--- config.mk ---
export PLATFORM = ihp-sg13g2
export DESIGN_NAME = node_traffic_source
export DESIGN_NICKNAME = d
export VERILOG_FILES = /design/src/rtl/node_traffic_source.sv
export SDC_FILE = /design/constraint.sdc
export NUM_CORES = 1
export LEC_CHECK = 0
export BUFFER_PORTS_ARGS = -buffer_cell sg13g2_buf_4
export CORE_UTILIZATION = 56
export DETAILED_ROUTE_END_ITERATION = 10
export GPL_ROUTABILITY_DRIVEN = 0
export GPL_TIMING_DRIVEN = 0
export PLACE_DENSITY = 0.75
export SYNTH_ARGS = -nofsm -noshare
export SYNTH_HDL_FRONTEND = slang
export SYNTH_SLANG_ARGS = --single-unit
--- constraint.sdc ---
create_clock -name clk -period 5.2 [get_ports clk]
set_input_delay 0.52 -clock clk [delete_from_list [all_inputs] [get_ports clk]]
set_output_delay 0.52 -clock clk [all_outputs]
set_load 0.1 [all_outputs]
--- src/rtl/node_traffic_source.sv ---
// node_traffic_source
//   Synthetic traffic generator for one node of an X_NODES x Y_NODES mesh.
//   A run is started with `start` and produces `packetCount` words. Words are
//   generated at RATE/256 words per cycle into a backlog counter and sent to
//   the network whenever the backlog is non-empty and the network is not
//   holding. Word contents (destination, sequence) are formed at send time.
//
// Ports
//   clk             : clock, all state on rising edge
//   reset           : asynchronous active-low reset
//   start           : begin a run (only looked at in IDLE)
//   packetCount     : number of words to generate in the run
//   holdRequestIn   : network cannot take a word this cycle
//   dataOut         : {dest, NODE_ID, sequence} word to network (registered)
//   writeRequestOut : dataOut valid this cycle (registered)
//   busy            : run in progress (RUN or DRAIN)
//   done            : one-cycle pulse at end of run
//   dropCount       : words discarded because the backlog was full (saturating)
module node_traffic_source #(
    parameter int X_NODES     = 3,
    parameter int Y_NODES     = 3,
    parameter int FIFO_WIDTH  = 32,
    parameter int NODE_ID     = 0,
    parameter int MODE        = 1,
    parameter int FIXED_DEST  = 8,
    parameter int RATE        = 256,
    parameter int BACKLOG_MAX = 8
) (
    input  logic                  clk,
    input  logic                  reset,
    input  logic                  start,
    input  logic [15:0]           packetCount,
    input  logic                  holdRequestIn,
    output logic [FIFO_WIDTH-1:0] dataOut,
    output logic                  writeRequestOut,
    output logic                  busy,
    output logic                  done,
    output logic [15:0]           dropCount
);
    localparam int N      = X_NODES * Y_NODES;
    localparam int ADDR_W = (N > 1) ? $clog2(N) : 1;
    localparam int SEQ_W  = FIFO_WIDTH - 2 * ADDR_W;
    localparam int BL_W   = $clog2(BACKLOG_MAX + 1);
    localparam int ALT_D  = (NODE_ID + 1) % N;
    localparam logic [15:0] SEED = 16'hACE1 ^ 16'(NODE_ID);

    typedef enum logic [1:0] {S_IDLE, S_RUN, S_DRAIN, S_DONE} state_t;

    state_t                  r_state, w_state_nxt;
    logic [7:0]              r_acc;
    logic [15:0]             r_gen_cnt;
    logic [15:0]             r_target;
    logic [SEQ_W-1:0]        r_seq;
    logic [BL_W-1:0]         r_backlog;
    logic [15:0]             r_drop;
    logic [15:0]             r_lfsr;
    logic [FIFO_WIDTH-1:0]   r_data;
    logic                    r_wr;

    logic [8:0]              w_acc_sum;
    logic                    w_gen;
    logic                    w_full;
    logic                    w_accept;
    logic                    w_drop;
    logic                    w_send;
    logic [15:0]             w_gen_next;
    logic [ADDR_W-1:0]       w_rand_raw;
    logic [ADDR_W-1:0]       w_dest;
    logic [FIFO_WIDTH-1:0]   w_word;
    logic [15:0]             w_lfsr_nxt;

    // Rate accumulator: only the low 8 bits are kept; the carry of this
    // cycle's sum is the generate strobe, so RATE=256 generates on every
    // RUN edge starting with the first one after start.
    assign w_acc_sum  = {1'b0, r_acc} + 9'(RATE);
    assign w_gen      = (r_state == S_RUN) && w_acc_sum[8];
    assign w_full     = (r_backlog == BL_W'(BACKLOG_MAX));
    assign w_accept   = w_gen && !w_full;
    assign w_drop     = w_gen && w_full;
    assign w_send     = ((r_state == S_RUN) || (r_state == S_DRAIN)) &&
                        (r_backlog != '0) && !holdRequestIn;
    assign w_gen_next = r_gen_cnt + 16'd1;

    // Random destination never targets this node: a hit is bumped to the next.
    assign w_rand_raw = ADDR_W'(r_lfsr % 16'(N));
    assign w_dest     = (MODE == 0) ? ADDR_W'(FIXED_DEST) :
                        (w_rand_raw == ADDR_W'(NODE_ID)) ? ADDR_W'(ALT_D) : w_rand_raw;
    assign w_word     = {w_dest, ADDR_W'(NODE_ID), r_seq};

    // Fibonacci LFSR x^16+x^14+x^13+x^11+1 (right-shifting form)
    assign w_lfsr_nxt = {r_lfsr[0] ^ r_lfsr[2] ^ r_lfsr[3] ^ r_lfsr[5], r_lfsr[15:1]};

    always_ff @(posedge clk or negedge reset) begin
        if (!reset) r_state <= S_IDLE;
        else        r_state <= w_state_nxt;
    end

    always_comb begin
        w_state_nxt = r_state;
        unique case (r_state)
            S_IDLE:  if (start) w_state_nxt = (packetCount == 16'd0) ? S_DONE : S_RUN;
            S_RUN:   if (w_gen && (w_gen_next == r_target)) w_state_nxt = S_DRAIN;
            S_DRAIN: if (r_backlog == '0) w_state_nxt = S_DONE;
            S_DONE:  w_state_nxt = S_IDLE;
            default: w_state_nxt = S_IDLE;
        endcase
    end

    always_ff @(posedge clk or negedge reset) begin
        if (!reset) begin
            r_acc     <= '0;
            r_gen_cnt <= '0;
            r_target  <= '0;
            r_seq     <= '0;
            r_backlog <= '0;
            r_drop    <= '0;
            r_lfsr    <= SEED;
            r_data    <= '0;
            r_wr      <= 1'b0;
        end else begin
            if ((r_state == S_IDLE) && start) begin
                r_acc     <= '0;
                r_gen_cnt <= '0;
                r_target  <= packetCount;
                r_seq     <= '0;
                r_backlog <= '0;
                r_drop    <= '0;
            end else begin
                if (r_state == S_RUN) begin
                    r_acc <= w_acc_sum[7:0];
                    if (w_gen) r_gen_cnt <= w_gen_next;
                end
                if (w_drop && (r_drop != 16'hFFFF)) r_drop <= r_drop + 16'd1;
                unique case ({w_accept, w_send})
                    2'b10:   r_backlog <= r_backlog + BL_W'(1);
                    2'b01:   r_backlog <= r_backlog - BL_W'(1);
                    default: r_backlog <= r_backlog;
                endcase
                if (w_send) begin
                    r_seq  <= r_seq + SEQ_W'(1);
                    r_lfsr <= w_lfsr_nxt;
                end
            end
            r_wr <= w_send;
            if (w_send) r_data <= w_word;
        end
    end

    assign dataOut         = r_data;
    assign writeRequestOut = r_wr;
    assign busy            = (r_state == S_RUN) || (r_state == S_DRAIN);
    assign done            = (r_state == S_DONE);
    assign dropCount       = r_drop;

endmodule

Word level (Yosys, flattened, before mapping) --
Index checks and enable logic that the tools add are counted.
Cells by class: add/sub/neg operators 6, div/mod/pow operators 1, eq/ne operators 11, multiplexer cells 17, bitwise logic cells 4, reductions and logical operators 24
Operators with widths (count):
- $mux 16 | 5
- $mux 24 | 2
- $add 16x1->16 const B | 2
- $add 24x1->24 const B | 1
- $eq 16x16->1 | 1
- $logic_not 16->1 | 1
- $mod 16x4->16 const B | 1
- $mux 8 | 2
- $ne 16x16->1 const B | 1
- $add 8x9->9 const B | 1
- $logic_and 1x1->1 | 8
- $logic_not 4->1 | 2
- $mux 2 | 4
- $mux 4 | 2
- $pmux 2 s4 | 1
- $pmux 4 s2 | 1
- $reduce_bool 2->1 | 4
- $eq 2x2->1 const B | 3
- $add 4x1->4 const B | 1
- $eq 2x1->1 const B | 2
- $eq 4x4->1 const B | 1
- $ne 2x1->1 const B | 2
- $reduce_and 2->1 | 2
- $reduce_bool 4->1 | 1
- other kinds (9) | 12
Word-level totals: register bits after elaboration 131, input port bits 20, output and inout port bits 51, logic and storage cells 73

Logic depth before layout (Yosys ltp) --
Gate-level depths: netlist (run 1).
depth in word-level cells 7, mapped depth 31, gate-level depth less buffers 21

Worst setup path after synthesis (run 1) --
Ideal clock, no wire load.
path type register to register, start register r_lfsr[14], end register r_data[30], in the netlist dataOut[30], library setup time 0.130 ns, arrival 3.663 ns, data required time 5.070 ns, slack 1.407 ns, cell stages (with the launch flop) 28, buffers on the path 6, period minus slack after synthesis 3.793 ns, path through dfrbpq_1 buf_16 and2_2 buf_8 o21ai_1 a21oi_2 or4_1 o21ai_1 a21oi_2 nor4_2 o21ai_1 buf_4 and2_2 a221oi_1 a22oi_1 buf_4 and2_1 buf_2 nor3_1 a221oi_1 buf_2 nor4_1 mux2_1 nand2_1 nand4_1 o21ai_1 mux2_1 o21ai_1
Between the ends: word-level cells in the longest chain between the ends 3
Ends and longest elaborated chain:
- from (decl) | RTL line 56 | logic [15:0] r_lfsr;
- from (signal assigned) | RTL line 141 | r_lfsr <= w_lfsr_nxt;
- $mod 16x4->16 * | RTL line 85 | assign w_rand_raw = ADDR_W'(r_lfsr % 16'(N));
- $logic_not 4->1 | RTL line 87 | (w_rand_raw == ADDR_W'(NODE_ID)) ? ADDR_W'(ALT_D) : w_rand_raw;
- $mux 4 * | RTL line 87
- to (signal assigned) | RTL line 145 | if (w_send) r_data <= w_word;
- to (decl) | RTL line 57 | logic [FIFO_WIDTH-1:0] r_data;
Every way passes the cells marked *; elsewhere a longest branch is shown, timed or not. A chain may end at the register's enable or synchronous reset.

Final worst setup path (run 1) --
start register r_lfsr[12], end register r_data[30], in the netlist dataOut[30]
The elaborated chain is that of the path after synthesis.

==> results of run 1 <==
[what timing repair did]
item	in CTS	in global routing
setup endpoints to repair	0	1
setup buffers	0	2
hold buffers	0	0
[tightest hold or removal path: stages, from the launching register on]
cell and delay (ps):
dfrbpq_1 170, inv_1 40, o21ai_1 60
[metrics by stage]
stage | hold WS, ps | setup WS (ps) | area, sq um
6_report | 303.0 | 505.5 | 17580
5_1_grt | 321.1 | 31.03 | 17580
3_3_place_gp | 291.8 | 943.1 | 15600
4_1_cts | 308.7 | 554.3 | 17570
3_5_place_dp | 299.6 | 608.6 | 16040
2_1_floorplan | 283.7 | 1407 | 14640
[synthesized netlist by cell type (22+ instances only)]
master / number / share of area, %
buf_1: 71 / 3.5
nand3_1: 34 / 2.1
nand2_1: 87 / 4.3
a221oi_1: 34 / 3.4
dfrbpq_1: 123 / 41
a21oi_1: 43 / 2.7
xnor2_1: 33 / 3.3
and2_1: 28 / 1.7
o21ai_1: 97 / 6.0
a22oi_1: 22 / 1.6
mux2_1: 47 / 5.8
xor2_1: 23 / 2.3
nor2_1: 97 / 4.8
[sequential cells by signal, summed over array words and instances (netlist names)]
| signal | flops |
|---|---|
| dataOut | 28 |
| r_seq | 24 |
| dropCount | 16 |
| r_gen_cnt | 16 |
| r_lfsr | 16 |
| r_target | 16 |
| r_backlog | 4 |
| r_state | 2 |
| writeRequestOut | 1 |
[worst max path at each step]
stage	slack (ps)	start	end
finish	510	r_lfsr[12]$_DFFE_PN0P_	dataOut[30]$_DFFE_PN0P_
global route	30	r_lfsr[12]$_DFFE_PN0P_	dataOut[30]$_DFFE_PN0P_
CTS	550	r_lfsr[12]$_DFFE_PN0P_	dataOut[30]$_DFFE_PN0P_
detailed placement	610	r_lfsr[12]$_DFFE_PN0P_	dataOut[30]$_DFFE_PN0P_
global placement	940	r_lfsr[14]$_DFFE_PN0P_	dataOut[30]$_DFFE_PN0P_
floorplan	1410	r_lfsr[14]$_DFFE_PN0P_	dataOut[30]$_DFFE_PN0P_
[area by class of cell]
| type | instances | share of cell area [%] |
|---|---|---|
| repair buffers | 128 | 8.007 |
| multi-input cells | 720 | 43.11 |
| clock inverters | 5 | 0.1548 |
| plain buffers | 96 | 5.046 |
| clock buffers | 49 | 8.554 |
| tie cells | 4 | 0.1651 |
| flip-flops and latches | 123 | 34.27 |
| inverters | 22 | 0.6914 |
[layer usage]
layer	GRT usage, %	wire length [um]	vias up
Metal1	-	-	3822
Metal2	24.37	14550	3256
Metal3	15.74	12690	180
Metal4	0.1375	981	2
Metal5	0	15	-
[cell families after synthesis]
logic type / synth area share [%]
AOI/OAI and AO/OA: 15.83
xor gates and xnor gates: 5.559
buffers and inverters: 6.900
DFF: 41.21
muxes: 6.502
other: 0.04964
and+or+nand+nor: 23.95
==> impl_metrics.json, run 1 <==
{
  "hold_depth": 2,
  "cts-resized-gates": 0,
  "critical_path_arrival_ps": 4930,
  "yosysSeqAreaShare_pct": 41.21,
  "rrSetupSlack_ps": 510,
  "timing.rr.end": "dataOut[30]$_DFFE_PN0P_",
  "cap_violations": 0,
  "clock-root-buffer": "buf_8",
  "yosysWarnings": 1,
  "holdCritPathClass": "reg -> reg",
  "r2r-start": "r_lfsr[12]$_DFFE_PN0P_",
  "drtIter0Drc": 520,
  "drive_above_1_share_pct": 13.78,
  "grt_pass1_vias": 7453,
  "slew_headroom_pct": 85.32,
  "crit_path_max_fanout": 8,
  "drv_slew": 0,
  "postSynthAreaPerCell_sq_um": 15.20,
  "required_ps": 5430,
  "seq_area_sq_mm": 0.006026,
  "rsz0062_at_grt": "no",
  "startpoint_type": "flop",
  "cp_common_cell": "buf_1",
  "tightest_slew_ps": 368.2,
  "hold_path_startpoint": "dataOut[30]$_DFFE_PN0P_",
  "rr_worst_depth": 29,
  "multi_input_area_sq_mm": 0.007581,
  "clk_pin_slew_ps": 20,
  "dpl.hpwl_mm": 21.59,
  "fanout_violations": 1,
  "dp.cells": 1091,
  "cts_buffers": 49,
  "num_vias": 7260,
  "grt_max_degree": 17,
  "fillCellCount": 1224,
  "worst-setup-path-type": "reg -> reg",
  "drc": 0,
  "ant_nets": 0,
  "finalSetupViolations": 0,
  "final_cell_mix": "buf_1 (133), dfrbpq_1 (123), nor2_1 (97), o21ai_1 (97), nand2_1 (87)",
  "min_period_ps": 4694,
  "rows": 42,
  "cts.htree.levels": 5,
  "die_area_sq_mm": 0.03865,
  "outcome": "finished, violations left",
  "synth_cells": 962,
  "critPathCaptureType": "flop",
  "taps": 0,
  "fin_setup_tns_ps": 0,
  "post_drt_wl_per_cell_um": 24.62,
  "portBuffers": 66,
  "fmax_mhz": 213.0,
  "grt_usage_pct": 9.832,
  "routed_wl_mm": 28.24,
  "critical_path.top_delay_family": "compound AO/OA/AOI/OAI gates",
  "die_x_um": 196.6,
  "skew_ps": 6.056,
  "area_delta_synth_final_pct": 20.25,
  "avgViaCountPerCell": 6.330,
  "max_stage_delay_ps": 310,
  "fin_crit_sh_pct": 90.28,
  "synth-seq-cells": 123,
  "core_area_sq_mm": 0.02560,
  "clockBufferDepth": 3,
  "clkSinkCount": 123,
  "crit_cells": 29,
  "antenna_found_initial": 0,
  "hold_viol": 0,
  "ys_types": 42,
  "first_pass_iters": 4,
  "nets": 1164,
  "io-pin-count": 71,
  "violations": "max-fanout violations",
  "cts_tree": "built",
  "clk_latency_ps": 360,
  "utilization_pct": 68.67,
  "whs_endpoint": "dataOut[30]$_DFFE_PN0P_",
  "syn_area_sq_mm": 0.01462,
  "path_buf_inv": 9,
  "die_height_um": 196.6,
  "grt_overflow_total": 0,
  "synth-main-ff-cell": "dfrbpq_1",
  "grt_pass1_wl_mm": 46.09,
  "diodes": 0,
  "final_common_cell": "buf_1",
  "crit_slowest_cell": "a221oi_1",
  "final_cells": 1147,
  "start_util_pct": 57.11
}
Power of run 1 is left out: the tool's default activity adds up to more than one toggle a clock period on the data nets, which glitch-free logic cannot reach.
==> run 2, diff against run 1 <==
--- a/config.mk
+++ b/config.mk
@@ -6,11 +6,11 @@
 export NUM_CORES = 1
 export LEC_CHECK = 0
 export BUFFER_PORTS_ARGS = -buffer_cell sg13g2_buf_4
-export CORE_UTILIZATION = 56
+export CORE_UTILIZATION = 60
 export DETAILED_ROUTE_END_ITERATION = 10
 export GPL_ROUTABILITY_DRIVEN = 0
 export GPL_TIMING_DRIVEN = 0
-export PLACE_DENSITY = 0.75
+export PLACE_DENSITY = 0.8
 export SYNTH_ARGS = -nofsm -noshare
 export SYNTH_HDL_FRONTEND = slang
 export SYNTH_SLANG_ARGS = --single-unit
==> run 2 against run 1 <==
The flow still finishes with violations (max-fanout violations); global-route usage grew 1.1 points; final cell count is 0.17% lower; count of clock-buffer cells in the layout unchanged; final area about the same; highest routed layer is now Metal4.
==> impl_metrics.json, run 2 (synthesis gave the netlist of run 1 again) <==
{
  "nets": 1162,
  "holdBufCountCts": 0,
  "final_common_cell": "buf_1",
  "cts_tree": "built",
  "critical_path.top_delay_family": "compound AO/OA/AOI/OAI gates",
  "portBuffers": 66,
  "antenna_found_initial": 0,
  "die_area_sq_mm": 0.03652,
  "drc": 0,
  "rsz0062_at_grt": "no",
  "clock-root-buffer": "buf_8",
  "io-pin-count": 71,
  "startpoint_type": "flop",
  "max_stage_delay_ps": 370,
  "cts.htree.levels": 5,
  "clkSinkCount": 123,
  "hold_depth": 2,
  "drtIter0Drc": 613,
  "final_cell_mix": "buf_1 (131), dfrbpq_1 (123), nor2_1 (97), o21ai_1 (97), nand2_1 (87)",
  "hold_viol": 0,
  "slew_headroom_pct": 85.17,
  "drive_above_1_share_pct": 13.80,
  "skew_ps": 10.11,
  "ant_nets": 0,
  "first_pass_iters": 5,
  "rr_worst_depth": 29,
  "die_x_um": 191.1,
  "critical_path_arrival_ps": 5040,
  "core_area_sq_mm": 0.02351,
  "start_util_pct": 62.18,
  "min_period_ps": 4800,
  "rows": 40,
  "taps": 0,
  "finalSetupViolations": 0,
  "critPathCaptureType": "flop",
  "routed_wl_mm": 29.32,
  "grt_max_degree": 17,
  "area_delta_synth_final_pct": 20.15,
  "violations": "max-fanout violations",
  "path_buf_inv": 9,
  "grt_usage_pct": 10.94,
  "metal4_length_um": 986,
  "crit_cells": 29,
  "utilization_pct": 74.71,
  "fanout_violations": 1,
  "clk_pin_slew_ps": 20,
  "holdCritPathClass": "reg -> reg",
  "diodes": 0,
  "cts_buffers": 49,
  "crit_path_max_fanout": 8,
  "clockBufferDepth": 3,
  "grt_pass1_vias": 7641,
  "outcome": "finished, violations left",
  "fin_crit_sh_pct": 92.31,
  "largest_reg_flops": 28,
  "wl_metal2_mm": 15.35,
  "grt_pass1_wl_mm": 48.06,
  "fmax_mhz": 208.3,
  "wl_metal3_mm": 12.99,
  "fin_setup_tns_ps": 0,
  "clk_latency_ps": 370,
  "avgViaCountPerCell": 6.587,
  "cap_violations": 0,
  "crit_slowest_cell": "nor4_2",
  "die_height_um": 191.1,
  "grt_overflow_total": 0,
  "cts_setup_buffers": 0,
  "worst-setup-path-type": "reg -> reg",
  "drv_slew": 0,
  "cp_common_cell": "o21ai_1",
  "dpl.hpwl_mm": 21.66,
  "tightest_slew_ps": 371.8,
  "cts-resized-gates": 0,
  "required_ps": 5440,
  "top_layer": "Metal4",
  "post_drt_wl_per_cell_um": 25.61,
  "num_vias": 7542
}
run 2: final cells by class:
type / count / area (sq um)
Buffer: 96 / 887.2
Clock buffer: 49 / 1504
Clock inverter: 5 / 27.22
Fill cell: 1052 / 5946
Inverter: 22 / 121.6
Multi-Input combinational cell: 720 / 7581
Sequential cell: 123 / 6026
Tie cell: 4 / 29.03
Timing Repair Buffer: 126 / 1393
run 2: per-layer routing:
layer	GRT usage, %	vias to the layer above
Metal5	0	-
Metal4	0.1100	0
Metal3	16.98	229
Metal2	27.84	3494
Metal1	-	3819
run 2: final timing paths:
check,start,end,slack [ps]
setup / recovery,r_lfsr[12]$_DFFE_PN0P_,dataOut[30]$_DFFE_PN0P_,400
hold / removal,dataOut[30]$_DFFE_PN0P_,dataOut[30]$_DFFE_PN0P_,310
setup reg to reg,r_lfsr[12]$_DFFE_PN0P_,dataOut[30]$_DFFE_PN0P_,400
hold reg to reg,dataOut[30]$_DFFE_PN0P_,dataOut[30]$_DFFE_PN0P_,310
max in group asynchronous,reset,r_backlog[3]$_DFFE_PN0P_,3940
min in group asynchronous,reset,dropCount[9]$_DFFE_PN0P_,680
run 2: worst reg2reg max path, delay by kind of cell, from the launching register on:
family | cells | stage delay, ps
AOI/OAI and AO/OA | 10 | 1530
and+or+nand+nor | 8 | 1360
buffers and inverters | 9 | 1150
muxes | 2 | 430
DFF | 1 | 190
run 2: through the flow:
stage	hold WS, ps	cell area, sq um	cells	worst slack [ps]
detailed placement	303.1	16040	1091	547.0
finish	308.0	17570	1145	399.7
global placement	294.2	15600	1031	910.2
global route	319.5	17570	1145	6.822
CTS	310.3	17570	1145	520.2
floorplan	283.7	14640	965	1407
Power of run 2 is left out for the same reason.
==> run 3, diff against run 2 <==
--- a/config.mk
+++ b/config.mk
@@ -6,11 +6,11 @@
 export NUM_CORES = 1
 export LEC_CHECK = 0
 export BUFFER_PORTS_ARGS = -buffer_cell sg13g2_buf_4
-export CORE_UTILIZATION = 60
+export CORE_UTILIZATION = 45
 export DETAILED_ROUTE_END_ITERATION = 10
 export GPL_ROUTABILITY_DRIVEN = 0
 export GPL_TIMING_DRIVEN = 0
-export PLACE_DENSITY = 0.8
+export PLACE_DENSITY = 0.62
 export SYNTH_ARGS = -nofsm -noshare
 export SYNTH_HDL_FRONTEND = slang
 export SYNTH_SLANG_ARGS = --single-unit
==> run 3 against run 2 <==
The flow still finishes with violations (max-fanout violations); sequential share of layout area is essentially flat; via count fell by 3.9%; register-to-register slack got worse by 50 ps; wire length shrank 0.61%; maximum frequency is 1.1% lower; global-route usage is 2.5 points lower; final cell count barely moved; non-clock buffer count is 1 lower; first-iteration DRC count decreased by 35%; critical path type unchanged; largest cell class unchanged.
==> impl_metrics.json, run 3 (synthesis gave the netlist of run 1 again) <==
{
  "critPathCaptureType": "flop",
  "avgViaCountPerCell": 6.337,
  "fmax_mhz": 206.1,
  "tightest_slew_ps": 399.6,
  "metal4_length_um": 458,
  "cts.htree.levels": 5,
  "finalSetupViolations": 0,
  "cts_setup_buffers": 0,
  "skew_ps": 9.047,
  "drc": 0,
  "clk_latency_ps": 370,
  "rows": 47,
  "worst-setup-path-type": "reg -> reg",
  "fin_crit_sh_pct": 93.32,
  "cts-resized-gates": 0,
  "core_area_sq_mm": 0.03198,
  "num_vias": 7250,
  "wl_metal3_mm": 13.65,
  "post_drt_wl_per_cell_um": 25.48,
  "utilization_pct": 54.92,
  "slew_headroom_pct": 84.06,
  "fanout_violations": 1,
  "die_x_um": 215.3,
  "io-pin-count": 71,
  "rsz0062_at_grt": "no",
  "antenna_found_initial": 0,
  "clk_pin_slew_ps": 20,
  "clock-root-buffer": "buf_8",
  "fin_setup_tns_ps": 0,
  "critical_path_arrival_ps": 5090,
  "cts_buffers": 49,
  "routed_wl_mm": 29.15,
  "cp_common_cell": "o21ai_1",
  "startpoint_type": "flop",
  "drv_slew": 0,
  "wl_metal2_mm": 15.04,
  "min_period_ps": 4853,
  "start_util_pct": 45.72,
  "clockBufferDepth": 3,
  "largest_reg_flops": 28,
  "clkSinkCount": 123,
  "outcome": "finished, violations left",
  "grt_overflow_total": 0,
  "portBuffers": 66,
  "die_height_um": 215.3,
  "ant_nets": 0,
  "holdBufCountCts": 0,
  "nets": 1161,
  "drtIter0Drc": 398,
  "area_delta_synth_final_pct": 20.10,
  "cap_violations": 0,
  "final_cells": 1144,
  "dpl.hpwl_mm": 22.05,
  "holdCritPathClass": "reg -> reg",
  "die_area_sq_mm": 0.04634,
  "grt_max_degree": 17,
  "violations": "max-fanout violations",
  "max_stage_delay_ps": 390,
  "grt_pass1_vias": 7443,
  "dp.cells": 1090,
  "grt_pass1_wl_mm": 46.63,
  "cts_tree": "built",
  "taps": 0,
  "crit_path_max_fanout": 8,
  "final_cell_mix": "buf_1 (130), dfrbpq_1 (123), nor2_1 (97), o21ai_1 (97), nand2_1 (87)",
  "final_common_cell": "buf_1",
  "drive_above_1_share_pct": 13.81,
  "first_pass_iters": 4,
  "required_ps": 5440,
  "crit_slowest_cell": "nor4_2",
  "hold_viol": 0,
  "diodes": 0,
  "grt_usage_pct": 8.442
}
run 3: worst paths after layout:
check / from / to / slack, ps / depth (start not counted)
setup reg to reg: r_lfsr[12]$_DFFE_PN0P_ / dataOut[30]$_DFFE_PN0P_ / 350 / 29
min in group asynchronous: reset / dataOut[14]$_DFFE_PN0P_ / 710 / 3
hold / removal: dataOut[5]$_DFFE_PN0P_ / dataOut[5]$_DFFE_PN0P_ / 280 / 2
max in group asynchronous: reset / dropCount[8]$_DFFE_PN0P_ / 3830 / 5
hold reg to reg: dataOut[5]$_DFFE_PN0P_ / dataOut[5]$_DFFE_PN0P_ / 280 / 2
setup / recovery: r_lfsr[12]$_DFFE_PN0P_ / dataOut[30]$_DFFE_PN0P_ / 350 / 29
run 3: final cells by class:
cell class	instances	area [sq um]
Buffer	96	887.2
Clock buffer	49	1504
Clock inverter	5	27.22
Fill cell	1785	14420
Inverter	22	121.6
Multi-Input combinational cell	720	7581
Sequential cell	123	6026
Tie cell	4	29.03
Timing Repair Buffer	125	1386
run 3: critical path, delay by kind of cell (launching register included):
family	cells	cell delay (ps)
AOI/OAI and AO/OA	10	1530
muxes	2	440
and+or+nand+nor	8	1410
DFF	1	180
buffers and inverters	9	1170
run 3: layer usage:
metal	part of all wire (%)	up-vias	GRT usage, %
Metal1	-	3808	-
Metal2	52	3332	19.91
Metal3	47	110	14.36
Metal4	1.6	0	0
Metal5	0	-	0
run 3: metrics by stage:
| stage | setup WS, ps | instance area (sq um) | hold slack (ps) |
|---|---|---|---|
| floorplan | 1407 | 14640 | 283.7 |
| global placement | 752.9 | 15600 | 281.5 |
| detailed placement | 464.1 | 16030 | 282.1 |
| CTS | 448.6 | 17560 | 288.8 |
| global route | 34.41 | 17560 | 312.2 |
| finish | 347.3 | 17560 | 282.9 |
Power of run 3 is left out for the same reason.
